--- config.mk ---
export PLATFORM = ihp-sg13g2
export DESIGN_NAME = memory_access_stage_flat
export DESIGN_NICKNAME = d
export VERILOG_FILES = /design/src/rtl/memory_access_stage_pkg.sv /design/src/rtl/memory_access_stage_if.sv /design/src/rtl/memory_access_stage_load_data_extender.sv /design/src/rtl/memory_access_stage.sv /design/src/flat_wrapper.sv
export SDC_FILE = /design/constraint.sdc
export NUM_CORES = 1
export LEC_CHECK = 0
export BUFFER_PORTS_ARGS = -buffer_cell sg13g2_buf_2
export CAP_MARGIN = 10
export CORE_ASPECT_RATIO = 1.75
export CORE_UTILIZATION = 50
export DETAILED_ROUTE_END_ITERATION = 10
export GPL_TIMING_DRIVEN = 1
export PLACE_DENSITY = 0.87
export SLEW_MARGIN = 15
export SYNTH_ARGS = -nofsm -noshare
export SYNTH_HDL_FRONTEND = slang
export SYNTH_HIERARCHICAL = 1
export SYNTH_SLANG_ARGS = --single-unit
--- constraint.sdc ---
create_clock -name clk -period 3.8 [get_ports clk]
set_clock_uncertainty 0.1 [all_clocks]
set_input_delay 0.76 -clock clk [delete_from_list [all_inputs] [get_ports clk]]
set_output_delay 0.76 -clock clk [all_outputs]
set_load 0.005 [all_outputs]
--- src/rtl/memory_access_stage_pkg.sv ---
// Shared types for the MEM stage: opcodes, access sizes, FSM states and the control bundle.
// Pure declarations; no latency or flow-control behaviour of its own.
package memory_access_stage_pkg;

    localparam logic [6:0] OPC_LOAD   = 7'b0000011;
    localparam logic [6:0] OPC_STORE  = 7'b0100011;
    localparam logic [6:0] OPC_LUI    = 7'b0110111;
    localparam logic [6:0] OPC_AUIPC  = 7'b0010111;
    localparam logic [6:0] OPC_OP     = 7'b0110011;
    localparam logic [6:0] OPC_OP_IMM = 7'b0010011;
    localparam logic [6:0] OPC_BRANCH = 7'b1100011;
    localparam logic [6:0] OPC_JAL    = 7'b1101111;
    localparam logic [6:0] OPC_JALR   = 7'b1100111;
    localparam logic [6:0] OPC_FENCE  = 7'b0001111;
    localparam logic [6:0] OPC_SYSTEM = 7'b1110011;

    localparam logic [1:0] SIZE_B = 2'b00;
    localparam logic [1:0] SIZE_H = 2'b01;
    localparam logic [1:0] SIZE_W = 2'b10;
    localparam logic [1:0] SIZE_D = 2'b11;

    typedef enum logic [1:0] {IDLE, REQ, WAIT, DONE} mem_state_e;

    typedef struct packed {
        logic [63:0] pc;
        logic [4:0]  dest_reg;
        logic [2:0]  funct3;
        logic [6:0]  opcode;
    } control_signals_struct;

    function automatic logic is_misaligned(input logic [2:0] off, input logic [1:0] size);
        case (size)
            SIZE_B:  return 1'b0;
            SIZE_H:  return off[0];
            SIZE_W:  return |off[1:0];
            default: return |off;
        endcase
    endfunction

    function automatic logic [7:0] size_strb(input logic [1:0] size);
        case (size)
            SIZE_B:  return 8'h01;
            SIZE_H:  return 8'h03;
            SIZE_W:  return 8'h0F;
            default: return 8'hFF;
        endcase
    endfunction

endpackage

--- src/rtl/memory_access_stage_if.sv ---
// Data-cache request/response port; master = MEM stage, slave = cache.
// Request side is valid/ready; response side is valid-only (the stage always sinks it).
interface memory_access_stage_if #(
    parameter int ADDR_W = 64,
    parameter int DATA_W = 64
);
    logic                  dcache_req_valid;
    logic                  dcache_req_ready;
    logic [ADDR_W-1:0]     dcache_req_addr;
    logic                  dcache_req_write;
    logic [DATA_W-1:0]     dcache_req_wdata;
    logic [DATA_W/8-1:0]   dcache_req_strb;
    logic                  dcache_resp_valid;
    logic [DATA_W-1:0]     dcache_resp_data;

    modport master (
        output dcache_req_valid, dcache_req_addr, dcache_req_write,
               dcache_req_wdata, dcache_req_strb,
        input  dcache_req_ready, dcache_resp_valid, dcache_resp_data
    );

    modport slave (
        input  dcache_req_valid, dcache_req_addr, dcache_req_write,
               dcache_req_wdata, dcache_req_strb,
        output dcache_req_ready, dcache_resp_valid, dcache_resp_data
    );
endinterface

--- src/rtl/memory_access_stage_load_data_extender.sv ---
// Selects the addressed bytes of a cache doubleword and sign/zero-extends them by funct3.
// Combinational, no backpressure.
module load_data_extender (
    input  logic [63:0] resp_data,
    input  logic [2:0]  offset,
    input  logic [2:0]  funct3,
    output logic [63:0] ext_data
);
    logic [63:0] lane;

    always_comb begin
        lane     = resp_data >> {offset, 3'b000};
        ext_data = '0;
        case (funct3)
            3'b000:  ext_data = {{56{lane[7]}},  lane[7:0]};
            3'b001:  ext_data = {{48{lane[15]}}, lane[15:0]};
            3'b010:  ext_data = {{32{lane[31]}}, lane[31:0]};
            3'b011:  ext_data = lane;
            3'b100:  ext_data = {56'b0, lane[7:0]};
            3'b101:  ext_data = {48'b0, lane[15:0]};
            3'b110:  ext_data = {32'b0, lane[31:0]};
            default: ext_data = '0;
        endcase
    end
endmodule

--- src/rtl/memory_access_stage.sv ---
// RV64 MEM stage: non-memory ops retire 1 cycle after acceptance; loads/stores go through the dcache port.
// mem_ready drops while a cache access is outstanding; requests hold stable until dcache_req_ready.
module memory_access_stage
    import memory_access_stage_pkg::*;
#(
    parameter int ADDR_W = 64,
    parameter int DATA_W = 64
) (
    input  logic                   clk,
    input  logic                   reset,
    input  logic                   mem_module_enable,
    output logic                   mem_ready,
    input  logic [ADDR_W-1:0]      alu_result,
    input  logic [DATA_W-1:0]      store_data,
    input  control_signals_struct  control_signals,
    memory_access_stage_if.master  dcache,
    output logic [ADDR_W-1:0]      wb_alu_result,
    output logic [DATA_W-1:0]      wb_loaded_data,
    output control_signals_struct  wb_control_signals,
    output logic                   wb_module_enable,
    output logic                   misaligned_fault
);
    mem_state_e            state_q, state_d;
    logic [ADDR_W-1:0]     alu_q, alu_d;
    logic [DATA_W-1:0]     sdata_q, sdata_d;
    control_signals_struct ctrl_q, ctrl_d;
    logic [ADDR_W-1:0]     wb_alu_q, wb_alu_d;
    logic [DATA_W-1:0]     wb_load_q, wb_load_d;
    control_signals_struct wb_ctrl_q, wb_ctrl_d;
    logic                  fault_q, fault_d;

    logic                  accept, in_mem, in_mis, req_active, store_q;
    logic [DATA_W-1:0]     ext_data;

    load_data_extender u_ext (
        .resp_data (dcache.dcache_resp_data),
        .offset    (alu_q[2:0]),
        .funct3    (ctrl_q.funct3),
        .ext_data  (ext_data)
    );

    assign mem_ready = !reset && (state_q == IDLE || state_q == DONE);
    assign accept    = mem_module_enable && mem_ready;
    assign in_mem    = (control_signals.opcode == OPC_LOAD) || (control_signals.opcode == OPC_STORE);
    assign in_mis    = in_mem && is_misaligned(alu_result[2:0], control_signals.funct3[1:0]);

    always_comb begin
        state_d   = state_q;
        alu_d     = alu_q;
        sdata_d   = sdata_q;
        ctrl_d    = ctrl_q;
        wb_alu_d  = wb_alu_q;
        wb_load_d = wb_load_q;
        wb_ctrl_d = wb_ctrl_q;
        fault_d   = fault_q;
        case (state_q)
            IDLE, DONE: begin
                if (accept) begin
                    alu_d   = alu_result;
                    sdata_d = store_data;
                    ctrl_d  = control_signals;
                    if (in_mem && !in_mis) begin
                        state_d = REQ;
                    end else begin
                        // Non-memory and faulting accesses complete straight from the inputs.
                        state_d   = DONE;
                        wb_alu_d  = alu_result;
                        wb_ctrl_d = control_signals;
                        wb_load_d = (control_signals.opcode == OPC_LUI) ? alu_result : '0;
                        fault_d   = in_mis;
                    end
                end else begin
                    state_d = IDLE;
                end
            end
            REQ: begin
                if (dcache.dcache_req_ready) state_d = WAIT;
            end
            WAIT: begin
                if (dcache.dcache_resp_valid) begin
                    state_d   = DONE;
                    wb_alu_d  = alu_q;
                    wb_ctrl_d = ctrl_q;
                    wb_load_d = (ctrl_q.opcode == OPC_LOAD) ? ext_data : '0;
                    fault_d   = (ctrl_q.opcode == OPC_LOAD) && (ctrl_q.funct3 == 3'b111);
                end
            end
            default: state_d = IDLE;
        endcase
    end

    always_ff @(posedge clk) begin
        if (reset) begin
            state_q   <= IDLE;
            alu_q     <= '0;
            sdata_q   <= '0;
            ctrl_q    <= '0;
            wb_alu_q  <= '0;
            wb_load_q <= '0;
            wb_ctrl_q <= '0;
            fault_q   <= 1'b0;
        end else begin
            state_q   <= state_d;
            alu_q     <= alu_d;
            sdata_q   <= sdata_d;
            ctrl_q    <= ctrl_d;
            wb_alu_q  <= wb_alu_d;
            wb_load_q <= wb_load_d;
            wb_ctrl_q <= wb_ctrl_d;
            fault_q   <= fault_d;
        end
    end

    assign req_active = !reset && (state_q == REQ);
    assign store_q    = ctrl_q.opcode == OPC_STORE;

    assign dcache.dcache_req_valid = req_active;
    assign dcache.dcache_req_addr  = req_active ? {alu_q[ADDR_W-1:3], 3'b000} : '0;
    assign dcache.dcache_req_write = req_active && store_q;
    assign dcache.dcache_req_wdata = (req_active && store_q) ? (sdata_q << {alu_q[2:0], 3'b000}) : '0;
    assign dcache.dcache_req_strb  = (req_active && store_q) ? (size_strb(ctrl_q.funct3[1:0]) << alu_q[2:0]) : '0;

    assign wb_alu_result      = wb_alu_q;
    assign wb_loaded_data     = wb_load_q;
    assign wb_control_signals = wb_ctrl_q;
    assign wb_module_enable   = !reset && (state_q == DONE);
    assign misaligned_fault   = !reset && (state_q == DONE) && fault_q;
endmodule

--- src/flat_wrapper.sv ---
// flat-port wrapper written by rule: the top's interface ports become plain ports
module memory_access_stage_flat import memory_access_stage_pkg::*;
#(
    parameter int ADDR_W = 64,
    parameter int DATA_W = 64
)
  (clk, reset, mem_module_enable, mem_ready, alu_result, store_data, control_signals, wb_alu_result, wb_loaded_data, wb_control_signals, wb_module_enable, misaligned_fault, dcache_dcache_req_valid, dcache_dcache_req_addr, dcache_dcache_req_write, dcache_dcache_req_wdata, dcache_dcache_req_strb, dcache_dcache_req_ready, dcache_dcache_resp_valid, dcache_dcache_resp_data);
  memory_access_stage_if #(.ADDR_W(ADDR_W), .DATA_W(DATA_W)) dcache_i ();
  input  logic clk;
  input  logic reset;
  input  logic mem_module_enable;
  output logic mem_ready;
  input  logic [ADDR_W-1:0] alu_result;
  input  logic [DATA_W-1:0] store_data;
  input  control_signals_struct control_signals;
  output logic [ADDR_W-1:0] wb_alu_result;
  output logic [DATA_W-1:0] wb_loaded_data;
  output control_signals_struct wb_control_signals;
  output logic wb_module_enable;
  output logic misaligned_fault;
  output wire logic [$bits(dcache_i.dcache_req_valid)-1:0] dcache_dcache_req_valid;
  output wire logic [$bits(dcache_i.dcache_req_addr)-1:0] dcache_dcache_req_addr;
  output wire logic [$bits(dcache_i.dcache_req_write)-1:0] dcache_dcache_req_write;
  output wire logic [$bits(dcache_i.dcache_req_wdata)-1:0] dcache_dcache_req_wdata;
  output wire logic [$bits(dcache_i.dcache_req_strb)-1:0] dcache_dcache_req_strb;
  input wire logic [$bits(dcache_i.dcache_req_ready)-1:0] dcache_dcache_req_ready;
  input wire logic [$bits(dcache_i.dcache_resp_valid)-1:0] dcache_dcache_resp_valid;
  input wire logic [$bits(dcache_i.dcache_resp_data)-1:0] dcache_dcache_resp_data;
  assign dcache_dcache_req_valid = dcache_i.dcache_req_valid;
  assign dcache_dcache_req_addr = dcache_i.dcache_req_addr;
  assign dcache_dcache_req_write = dcache_i.dcache_req_write;
  assign dcache_dcache_req_wdata = dcache_i.dcache_req_wdata;
  assign dcache_dcache_req_strb = dcache_i.dcache_req_strb;
  assign dcache_i.dcache_req_ready = dcache_dcache_req_ready;
  assign dcache_i.dcache_resp_valid = dcache_dcache_resp_valid;
  assign dcache_i.dcache_resp_data = dcache_dcache_resp_data;
  memory_access_stage #(.ADDR_W(ADDR_W), .DATA_W(DATA_W)) u_core (.clk(clk), .reset(reset), .mem_module_enable(mem_module_enable), .mem_ready(mem_ready), .alu_result(alu_result), .store_data(store_data), .control_signals(control_signals), .dcache(dcache_i), .wb_alu_result(wb_alu_result), .wb_loaded_data(wb_loaded_data), .wb_control_signals(wb_control_signals), .wb_module_enable(wb_module_enable), .misaligned_fault(misaligned_fault));
endmodule
==> flow_summary.ini, run 1 <==
[floorplan]
design.core.area_mm2 = 0.0887
die_footprint_mm2 = 0.112
std_cell_rows = 104
pin_count = 624
dieHeight_um = 431
count_of_inserted_tapcells = 0
start_util_pct = 50.5
die-width_um = 261

[setup_path]
cp_max_fo = 8
critical_path.startpoint_type = input pin
setup.worst_path.end_class = primary output
path_class = in2out
worst-r2r-cell-count = 11
worst_ep_arrival_time_ns = 2.51
worstPathRequired_ns = 2.94

[global_routing]
antenna_found_initial = 1
grt_start_max_net_pins = 9
globalRoute.busiestLayer = Metal2
globalRouteTotalUtil_pct = 15.0
gr-total-overflow = 0
via_count_of_the_first_global_routing_pass = 24273
grt_pass1_wl_um = 191000
groute.layer.metal3.usage_pct = 22.0
use_metal2_pct = 38.0
globalRoutemetal4Util_pct = 2.00

[clock_network]
clock_tree.htree_level_count = 3
cts_tree = done
tritoncts.num_buffers = 62
post-cts-setup-buffer-count = 0
clock-root-buffer = sg13g2_buf_16
cts-hold-fix-buffers = 0
clockBufferDepth = 3
clkLatencyLatePin_ns = 0.29
cts_repair_resize_count = 0
cts.sinks = 417
clkTransAtPathRegs_ns = 0.03

[detailed_routing]
first_drt_pass_iteration_count = 5
detail-route-antenna-nets = 0
wl_um = 133000
drt-vias-per-instance = 6.43
wire_per_inst_um = 33.1
vias = 25846
drc = 0
drt_iter0_markers = 2568

[timing]
setup-violations-final = 0
final.hold.worst_slack_ns = 0.193
fmax_mhz = 297
timing.final.crit_period_ns = 3.37
min_period_over_period_pct = 88.6
timing.slew.headroom_pct = 75.1
setup_tns_ns = 0
finalMaxSlewViolations = 0
worst_pin_slew_ns = 0.625
grt_setup_unrepaired = no
max_fanout_violation_count = 0
report.final.hold_viol_count = 0

[synth]
yosysSeqAreaShare_pct = 45.7
synthCells = 2818
synth-seq-cells = 417
syn-cell-area_mm2 = 0.0447
avgSynthCellArea_um2 = 15.9
yosysWarnings = 5
yosys.cell_types.count = 34

[power]
power_density_mw_per_mm2 = 238
ir_worst_vdd_mv = 3.83
power.static_leakage_nw = 2370

[finish]
final_net_count = 4294
area_growth_pct = 25.4
layout.cells.most_common = sg13g2_buf_2
utilization_pct = 63.2
insertedDiodeCount = 0
final_layout_size_suffix_gt1_share_pct = 17.4
final_cell_mix = sg13g2_buf_2, sg13g2_nand2_1, sg13g2_buf_1, sg13g2_dfrbpq_1, sg13g2_tiehi
n_fill_cell = 4477

[placed_design]
dpl.hpwl_um = 110000
port_buffer_cells = 620
finalWeightedCongestion = 0.620

[min_path]
whs_path_depth = 2
min-delay-path-class = reg2reg

[run]
drv_cap = 0

[outcome]
result_of_the_run = finished, final reports clean
[cell usage after synthesis (all sizes together)]
| library cell | n | area share [%] |
|---|---|---|
| nand2 | 493 | 8.0 |
| buf | 343 | 7.9 |
| nor2b | 160 | 3.2 |
| and3 | 2 | 0.057 |
| nor2 | 125 | 2.0 |
| mux4 | 33 | 2.8 |
| dfrbpq | 417 | 46 |
| o21ai | 252 | 5.1 |
| a221oi | 209 | 6.8 |
| nand3 | 36 | 0.73 |
| tiehi | 1 | 0.016 |
| tielo | 1 | 0.016 |
| mux2 | 94 | 3.8 |
| nand2b | 12 | 0.26 |
| a21o | 17 | 0.48 |
| nand3b | 1 | 0.028 |
| a21oi | 53 | 1.1 |
| or3 | 1 | 0.028 |
| a22oi | 113 | 2.7 |
| and2 | 116 | 2.4 |
| nor4 | 4 | 0.15 |
| nor3 | 303 | 6.2 |
| or2 | 14 | 0.28 |
| or4 | 1 | 0.032 |
| inv | 13 | 0.16 |
| nand4 | 4 | 0.097 |
[registers in the layout (all words and copies together), names as in the netlist]
signal                     flops
u_core/alu_q                  64
u_core/ctrl_q                 79
u_core/fault_q                 1
u_core/sdata_q                64
u_core/state_q                 2
u_core/wb_alu_result          64
u_core/wb_control_signals     79
u_core/wb_loaded_data         64
[power breakdown]
group | total [mW] | internal [mW] | switching, mW
Combinational | 2.45 | 1.00 | 1.45
Clock | 3.89 | 2.52 | 1.36
Sequential | 7.03 | 6.73 | 0.295
[worst max-delay path, cell delays in order]
cell and delay (ns):
sg13g2_buf_2 0.11, sg13g2_nand2b_1 0.12, sg13g2_nor2_1 0.37, sg13g2_buf_1 0.23
sg13g2_buf_1 0.20, sg13g2_buf_1 0.18, sg13g2_buf_1 0.17, sg13g2_buf_1 0.17
sg13g2_and2_1 0.12, sg13g2_buf_2 0.08
[kinds of logic after synthesis]
kind of cell           share of synthesized area (%)
AND/OR/NAND/NOR                                 23.4
flip-flops                                      45.7
multiplexers                                    6.62
buffers and inverters                           8.05
AO/OA/AOI/OAI                                   16.2
other                                         0.0324
[final cells by class]
class	instances	area [um^2]	area share [%]
clock buffer	66	2990	5.34
timing repair buffer	1061	8850	15.8
tie	420	3050	5.43
sequential	417	20400	36.4
inverter	13	70.8	0.126
clock inverter	1	5.44	0.00970
multi-input combinational	2043	20700	36.9
[through the flow]
stage	power, mW	area, um^2	cells	setup slack (ns)
finish	13.4	56100	4021	0.433
global route	13.8	56100	4021	0.202
CTS	13.3	56100	4021	0.395
floorplan	8.53	47800	3236	1.40
detailed placement	9.45	53100	3954	0.401
global placement	9.38	53100	3954	0.443
[layer usage]
metal   routed length [um]  vias up
Metal2               63700    11817
Metal4               13400       37
Metal1                   -    12381
Metal3               55700     1611
Metal5                 222        -
[final timing paths]
path         slack [ns]               from                          to
min                0.19  u_core/ctrl_q[75]           u_core/ctrl_q[75]
max reg2reg        1.15    u_core/alu_q[0]   u_core/wb_loaded_data[16]
min reg2reg        0.19  u_core/ctrl_q[75]           u_core/ctrl_q[75]
max                0.43              reset  dcache_dcache_req_addr[10]
(Power assumes the default switching activity.)
==> inputs of run 2 (changes only) <==
--- a/config.mk
+++ b/config.mk
@@ -8,6 +8,7 @@
 export BUFFER_PORTS_ARGS = -buffer_cell sg13g2_buf_2
 export CAP_MARGIN = 10
 export CORE_ASPECT_RATIO = 1.75
+export CORE_MARGIN = 17
 export CORE_UTILIZATION = 50
 export DETAILED_ROUTE_END_ITERATION = 10
 export GPL_TIMING_DRIVEN = 1
==> run 2 against run 1 <==
  * Register-to-register slack lost 0.15 ns
  * Highest routed layer unchanged
  * Largest power group unchanged
  * Critical endpoint is now dcache_dcache_req_wdata[13]
  * Count of clock-buffer cells in the layout is the same
  * Sequential cell count is the same
  * Critical path type unchanged
  * Sequential power is essentially flat
  * Setup slack gained 0.0061 ns
  * Cell count shrank 0.20%
  * Total power is essentially flat
  * Clock power is essentially flat
  * Critical path depth shrank 1
  * Die area shrank 0.61%
==> flow_summary.ini, run 2 (synthesis gave the netlist of run 1 again) <==
[detailed_routing]
drc = 0
metal4_wirelength_um = 12300
wire_per_inst_um = 33.0
dr_wl_metal3_um = 56100
vias = 25567
wl_um = 132000
wirelength_metal2_um = 63800
first_drt_pass_iteration_count = 8
detail-route-antenna-nets = 0
drt-vias-per-instance = 6.37
drt_iter0_markers = 2418

[global_routing]
antenna_found_initial = 0
via_count_of_the_first_global_routing_pass = 24483
gr-total-overflow = 0
grt_start_max_net_pins = 9
grt_pass1_wl_um = 191000
globalRouteTotalUtil_pct = 15.0

[finish]
final_layout_size_suffix_gt1_share_pct = 17.5
insertedDiodeCount = 0
final_net_count = 4286
final_non_filler_cell_area_mm2 = 0.0560
n_fill_cell = 4512
layout.cells.most_common = sg13g2_buf_2
final_cell_mix = sg13g2_buf_2, sg13g2_nand2_1, sg13g2_buf_1, sg13g2_dfrbpq_1, sg13g2_tiehi
area_growth_pct = 25.3

[timing]
timing.final.crit_period_ns = 3.36
min_period_over_period_pct = 88.5
setup-violations-final = 0
finalMaxSlewViolations = 0
grt_setup_unrepaired = no
report.final.hold_viol_count = 0
final_critical_path_setup_slack_ns = 0.439
max_fanout_violation_count = 0
timing.slew.headroom_pct = 76.3
worst_pin_slew_ns = 0.595
fmax_mhz = 298
setup_tns_ns = 0

[clock_network]
clkTransAtPathRegs_ns = 0.02
tritoncts.num_buffers = 62
cts_tree = done
clkLatencyLatePin_ns = 0.29
clock-root-buffer = sg13g2_buf_16
cts_repair_resize_count = 0
cts.sinks = 417
clockBufferDepth = 3
clock_tree.htree_level_count = 3
cts-hold-fix-buffers = 0
post-cts-setup-buffer-count = 0

[min_path]
min-delay-path-class = reg2reg

[floorplan]
die-width_um = 260
count_of_inserted_tapcells = 0
std_cell_rows = 104
dieHeight_um = 430
design.core.area_mm2 = 0.0887
start_util_pct = 50.5
pin_count = 624
die_footprint_mm2 = 0.112

[setup_path]
critical_path.startpoint_type = input pin
worst_ep_arrival_time_ns = 2.50
worstPathRequired_ns = 2.94
path_class = in2out
cp_max_fo = 8
setup.worst_path.end_class = primary output

[placed_design]
dpl.hpwl_um = 109000
finalWeightedCongestion = 0.642
pre_cts_setup_slack_ns = 0.412
placedInstanceArea_mm2 = 0.0530
port_buffer_cells = 620

[outcome]
result_of_the_run = finished, final reports clean

[power]
power.static_leakage_nw = 2380
ir_worst_vdd_mv = 3.56
finalPower_mw = 13.4
power_density_mw_per_mm2 = 238

[run]
drv_cap = 0
==> run 2: cell types whose count changed in the layout (fill, tap and decap cells not counted), sizes merged <==
cell and change:
buf -8
==> run 2: path summary, 6_finish.rpt <==
| check | end | depth (start not counted) | slack (ns) | startpoint |
|---|---|---|---|---|
| max | dcache_dcache_req_wdata[13] | 9 | 0.44 | reset |
| min | u_core/ctrl_q[39] | 2 | 0.19 | u_core/ctrl_q[39] |
| max reg2reg | u_core/wb_loaded_data[49] | 10 | 1.00 | u_core/alu_q[0] |
| min reg2reg | u_core/ctrl_q[39] | 2 | 0.19 | u_core/ctrl_q[39] |
==> run 2: power breakdown <==
| part | internal (mW) | switching, mW | total (mW) |
|---|---|---|---|
| Combinational | 1.00 | 1.45 | 2.45 |
| Sequential | 6.73 | 0.294 | 7.03 |
| Clock | 2.52 | 1.35 | 3.88 |
==> run 2: layout make-up <==
cell class	instances	area, um^2	area share [%]
multi-input cells	2043	20700	36.9
flip-flops and latches	417	20400	36.5
repair buffers	1053	8790	15.7
tie cells	420	3050	5.44
clock buffers	66	2990	5.34
inverters	13	70.8	0.126
clock inverters	1	5.44	0.00971
==> run 2: critical path, stage by stage <==
cell and delay, ns:
sg13g2_buf_2 0.12, sg13g2_nand2b_1 0.12, sg13g2_nor2_1 0.38, sg13g2_nand4_1 0.22, sg13g2_buf_1 0.16, sg13g2_nand2b_1 0.35
sg13g2_buf_1 0.21, sg13g2_nor2b_1 0.09, sg13g2_buf_2 0.10
==> run 2: per-stage QoR <==
stage          instances  util (%)  hold slack, ns
6_report            4013      63.2           0.191
5_1_grt             4013      63.2           0.204
4_1_cts             4013      63.2           0.193
3_5_place_dp        3946      59.8           0.186
3_3_place_gp        3946      59.8           0.181
2_1_floorplan       3236         -           0.172
==> run 2: per-layer routing <==
metal | up-vias | track usage (%) | share of wire, %
Metal2 | 11803 | 38.1 | 48
Metal4 | 27 | 1.90 | 9.3
Metal3 | 1391 | 22.0 | 42
Metal5 | - | 0 | 0.055
Metal1 | 12346 | - | -
==> inputs of run 3 (changes only) <==
--- a/config.mk
+++ b/config.mk
@@ -11,8 +11,10 @@
 export CORE_MARGIN = 17
 export CORE_UTILIZATION = 50
 export DETAILED_ROUTE_END_ITERATION = 10
+export GPL_ROUTABILITY_DRIVEN = 0
 export GPL_TIMING_DRIVEN = 1
 export PLACE_DENSITY = 0.87
+export SETUP_SLACK_MARGIN = 0.02
 export SLEW_MARGIN = 15
 export SYNTH_ARGS = -nofsm -noshare
 export SYNTH_HDL_FRONTEND = slang
==> constraint.sdc (replaced) <==
create_clock -name clk -period 3.2 [get_ports clk]
set_clock_uncertainty 0.1 [all_clocks]
set_input_delay 0.64 -clock clk [delete_from_list [all_inputs] [get_ports clk]]
set_output_delay 0.64 -clock clk [all_outputs]
set_load 0.005 [all_outputs]
==> run 3 against run 2 <==
  * Die area stayed put
  * Utilization is 0.16 points higher
  * Worst hold slack better by 0.0035 ns
  * Combinational power is 20% higher
  * Critical path type unchanged
  * Critical endpoint is now dcache_dcache_req_addr[58]
==> flow_summary.ini, run 3 (synthesis gave the netlist of run 1 again) <==
[outcome]
result_of_the_run = finished, final reports clean

[clock_network]
cts.sinks = 417
cts_repair_resize_count = 0
post-cts-setup-buffer-count = 0
tritoncts.num_buffers = 62
clock-root-buffer = sg13g2_buf_16
clock_tree.htree_level_count = 3
cts-hold-fix-buffers = 0
clockBufferDepth = 3
cts_tree = done
clkLatencyLatePin_ns = 0.29
clkTransAtPathRegs_ns = 0.02

[run]
drv_cap = 0

[global_routing]
grt_start_max_net_pins = 9
globalRouteTotalUtil_pct = 15.1
grt_pass1_wl_um = 192000
gr-total-overflow = 0
antenna_found_initial = 0
via_count_of_the_first_global_routing_pass = 24173

[setup_path]
critical_path.slowest_cell = sg13g2_buf_1
crit_path_cell_trace = buf_2 > nand2b_1 > nor2_1 > buf_1 > buf_1 > buf_1 > buf_1 > and2_1 > buf_2
critical-path-max-stage-delay_ns = 0.27
ff2ff_setup_slack_ns = 0.55
critical_path.startpoint_type = input pin
worst_ep_arrival_time_ns = 2.06
worst-r2r-cell-count = 12
cp_common_cell = sg13g2_buf_1
worstPathRequired_ns = 2.46
cp_max_fo = 8
worst_r2r_startpoint = u_core/alu_q[0]
setup.worst_path.end_class = primary output
endpoint_of_the_worst_slack_reg_to_reg_timing_path = u_core/wb_loaded_data[20]
path_class = in2out

[min_path]
whs_path_depth = 2
holdPathEnd = u_core/ctrl_q[41]
min-delay-path-class = reg2reg
worstHoldStart = u_core/ctrl_q[41]

[finish]
final_net_count = 4303
post_layout_nonfiller_instances = 4030
final_non_filler_cell_area_mm2 = 0.0562
n_fill_cell = 4504
final_cell_mix = sg13g2_buf_2, sg13g2_nand2_1, sg13g2_buf_1, sg13g2_dfrbpq_1, sg13g2_tiehi
area_growth_pct = 25.6
layout.area.seq_mm2 = 0.0204
multi_input_comb_area_mm2 = 0.0207
layout.cells.most_common = sg13g2_buf_2
insertedDiodeCount = 0
final_layout_size_suffix_gt1_share_pct = 17.5

[detailed_routing]
drc = 0
drt-vias-per-instance = 6.41
detail-route-antenna-nets = 0
vias = 25818
first_drt_pass_iteration_count = 5
wl_um = 134000
wire_per_inst_um = 33.2
drt_iter0_markers = 2708

[floorplan]
std_cell_rows = 104
die_footprint_mm2 = 0.112
count_of_inserted_tapcells = 0
start_util_pct = 50.5
dieHeight_um = 430
pin_count = 624
die-width_um = 260
design.core.area_mm2 = 0.0887

[placed_design]
port_buffer_cells = 620
placedInstanceArea_mm2 = 0.0532
dpl.cell_count = 3963
dpl.hpwl_um = 111000

[power]
finalPower_mw = 15.9
power_density_mw_per_mm2 = 283
power.static_leakage_nw = 2370
ir_worst_vdd_mv = 4.21

[timing]
setup_tns_ns = 0
report.final.hold_viol_count = 0
min_period_over_period_pct = 87.4
timing.slew.headroom_pct = 80.5
setup-violations-final = 0
timing.final.crit_period_ns = 2.80
final.hold.worst_slack_ns = 0.195
worst_pin_slew_ns = 0.490
max_fanout_violation_count = 0
finalMaxSlewViolations = 0
grt_setup_unrepaired = no
fmax_mhz = 358
run 3: worst max-delay path: cells and delay by family:
kind                   cells  cell delay, ns
buffers and inverters      6            1.05
AND/OR/NAND/NOR            3            0.36
run 3: metrics by stage:
step	util, %	worst slack (ns)
after floorplan	-	1.04
after global placement	60.0	0.379
after detailed placement	60.0	0.359
after CTS	63.4	0.358
after global routing	63.4	0.225
final	63.4	0.403
run 3: area by class of cell:
class / count / area share [%]
Multi-Input combinational cell: 2043 / 36.8
Sequential cell: 417 / 36.4
Timing Repair Buffer: 1070 / 15.9
Tie cell: 420 / 5.43
Clock buffer: 66 / 5.33
Inverter: 13 / 0.126
Clock inverter: 1 / 0.00969
run 3: how the worst max path moves through the flow:
stage | from | endpoint | slack [ns] | cells after the start
global placement | reset | dcache_dcache_req_addr[50] | 0.38 | 9
floorplan | reset | dcache_dcache_req_wdata[11] | 1.04 | 9
finish | reset | dcache_dcache_req_addr[58] | 0.40 | 9
CTS | reset | dcache_dcache_req_addr[58] | 0.36 | 9
global route | reset | dcache_dcache_req_addr[58] | 0.23 | 9
detailed placement | reset | dcache_dcache_req_addr[58] | 0.36 | 9
run 3: power by group:
part	internal [mW]	switching (mW)
Sequential	8.00	0.360
Combinational	1.20	1.75
Clock	3.00	1.60
run 3: metal layers:
layer   share of wire (%)  vias to the layer above  global-route usage [%]  wire [um]
Metal2                 48                    11860                    37.8      63900
Metal3                 42                     1532                    22.0      55800
Metal5               0.23                        -                       0        313
Metal4                 10                       53                    2.54      13800
Metal1                  -                    12373                       -          -
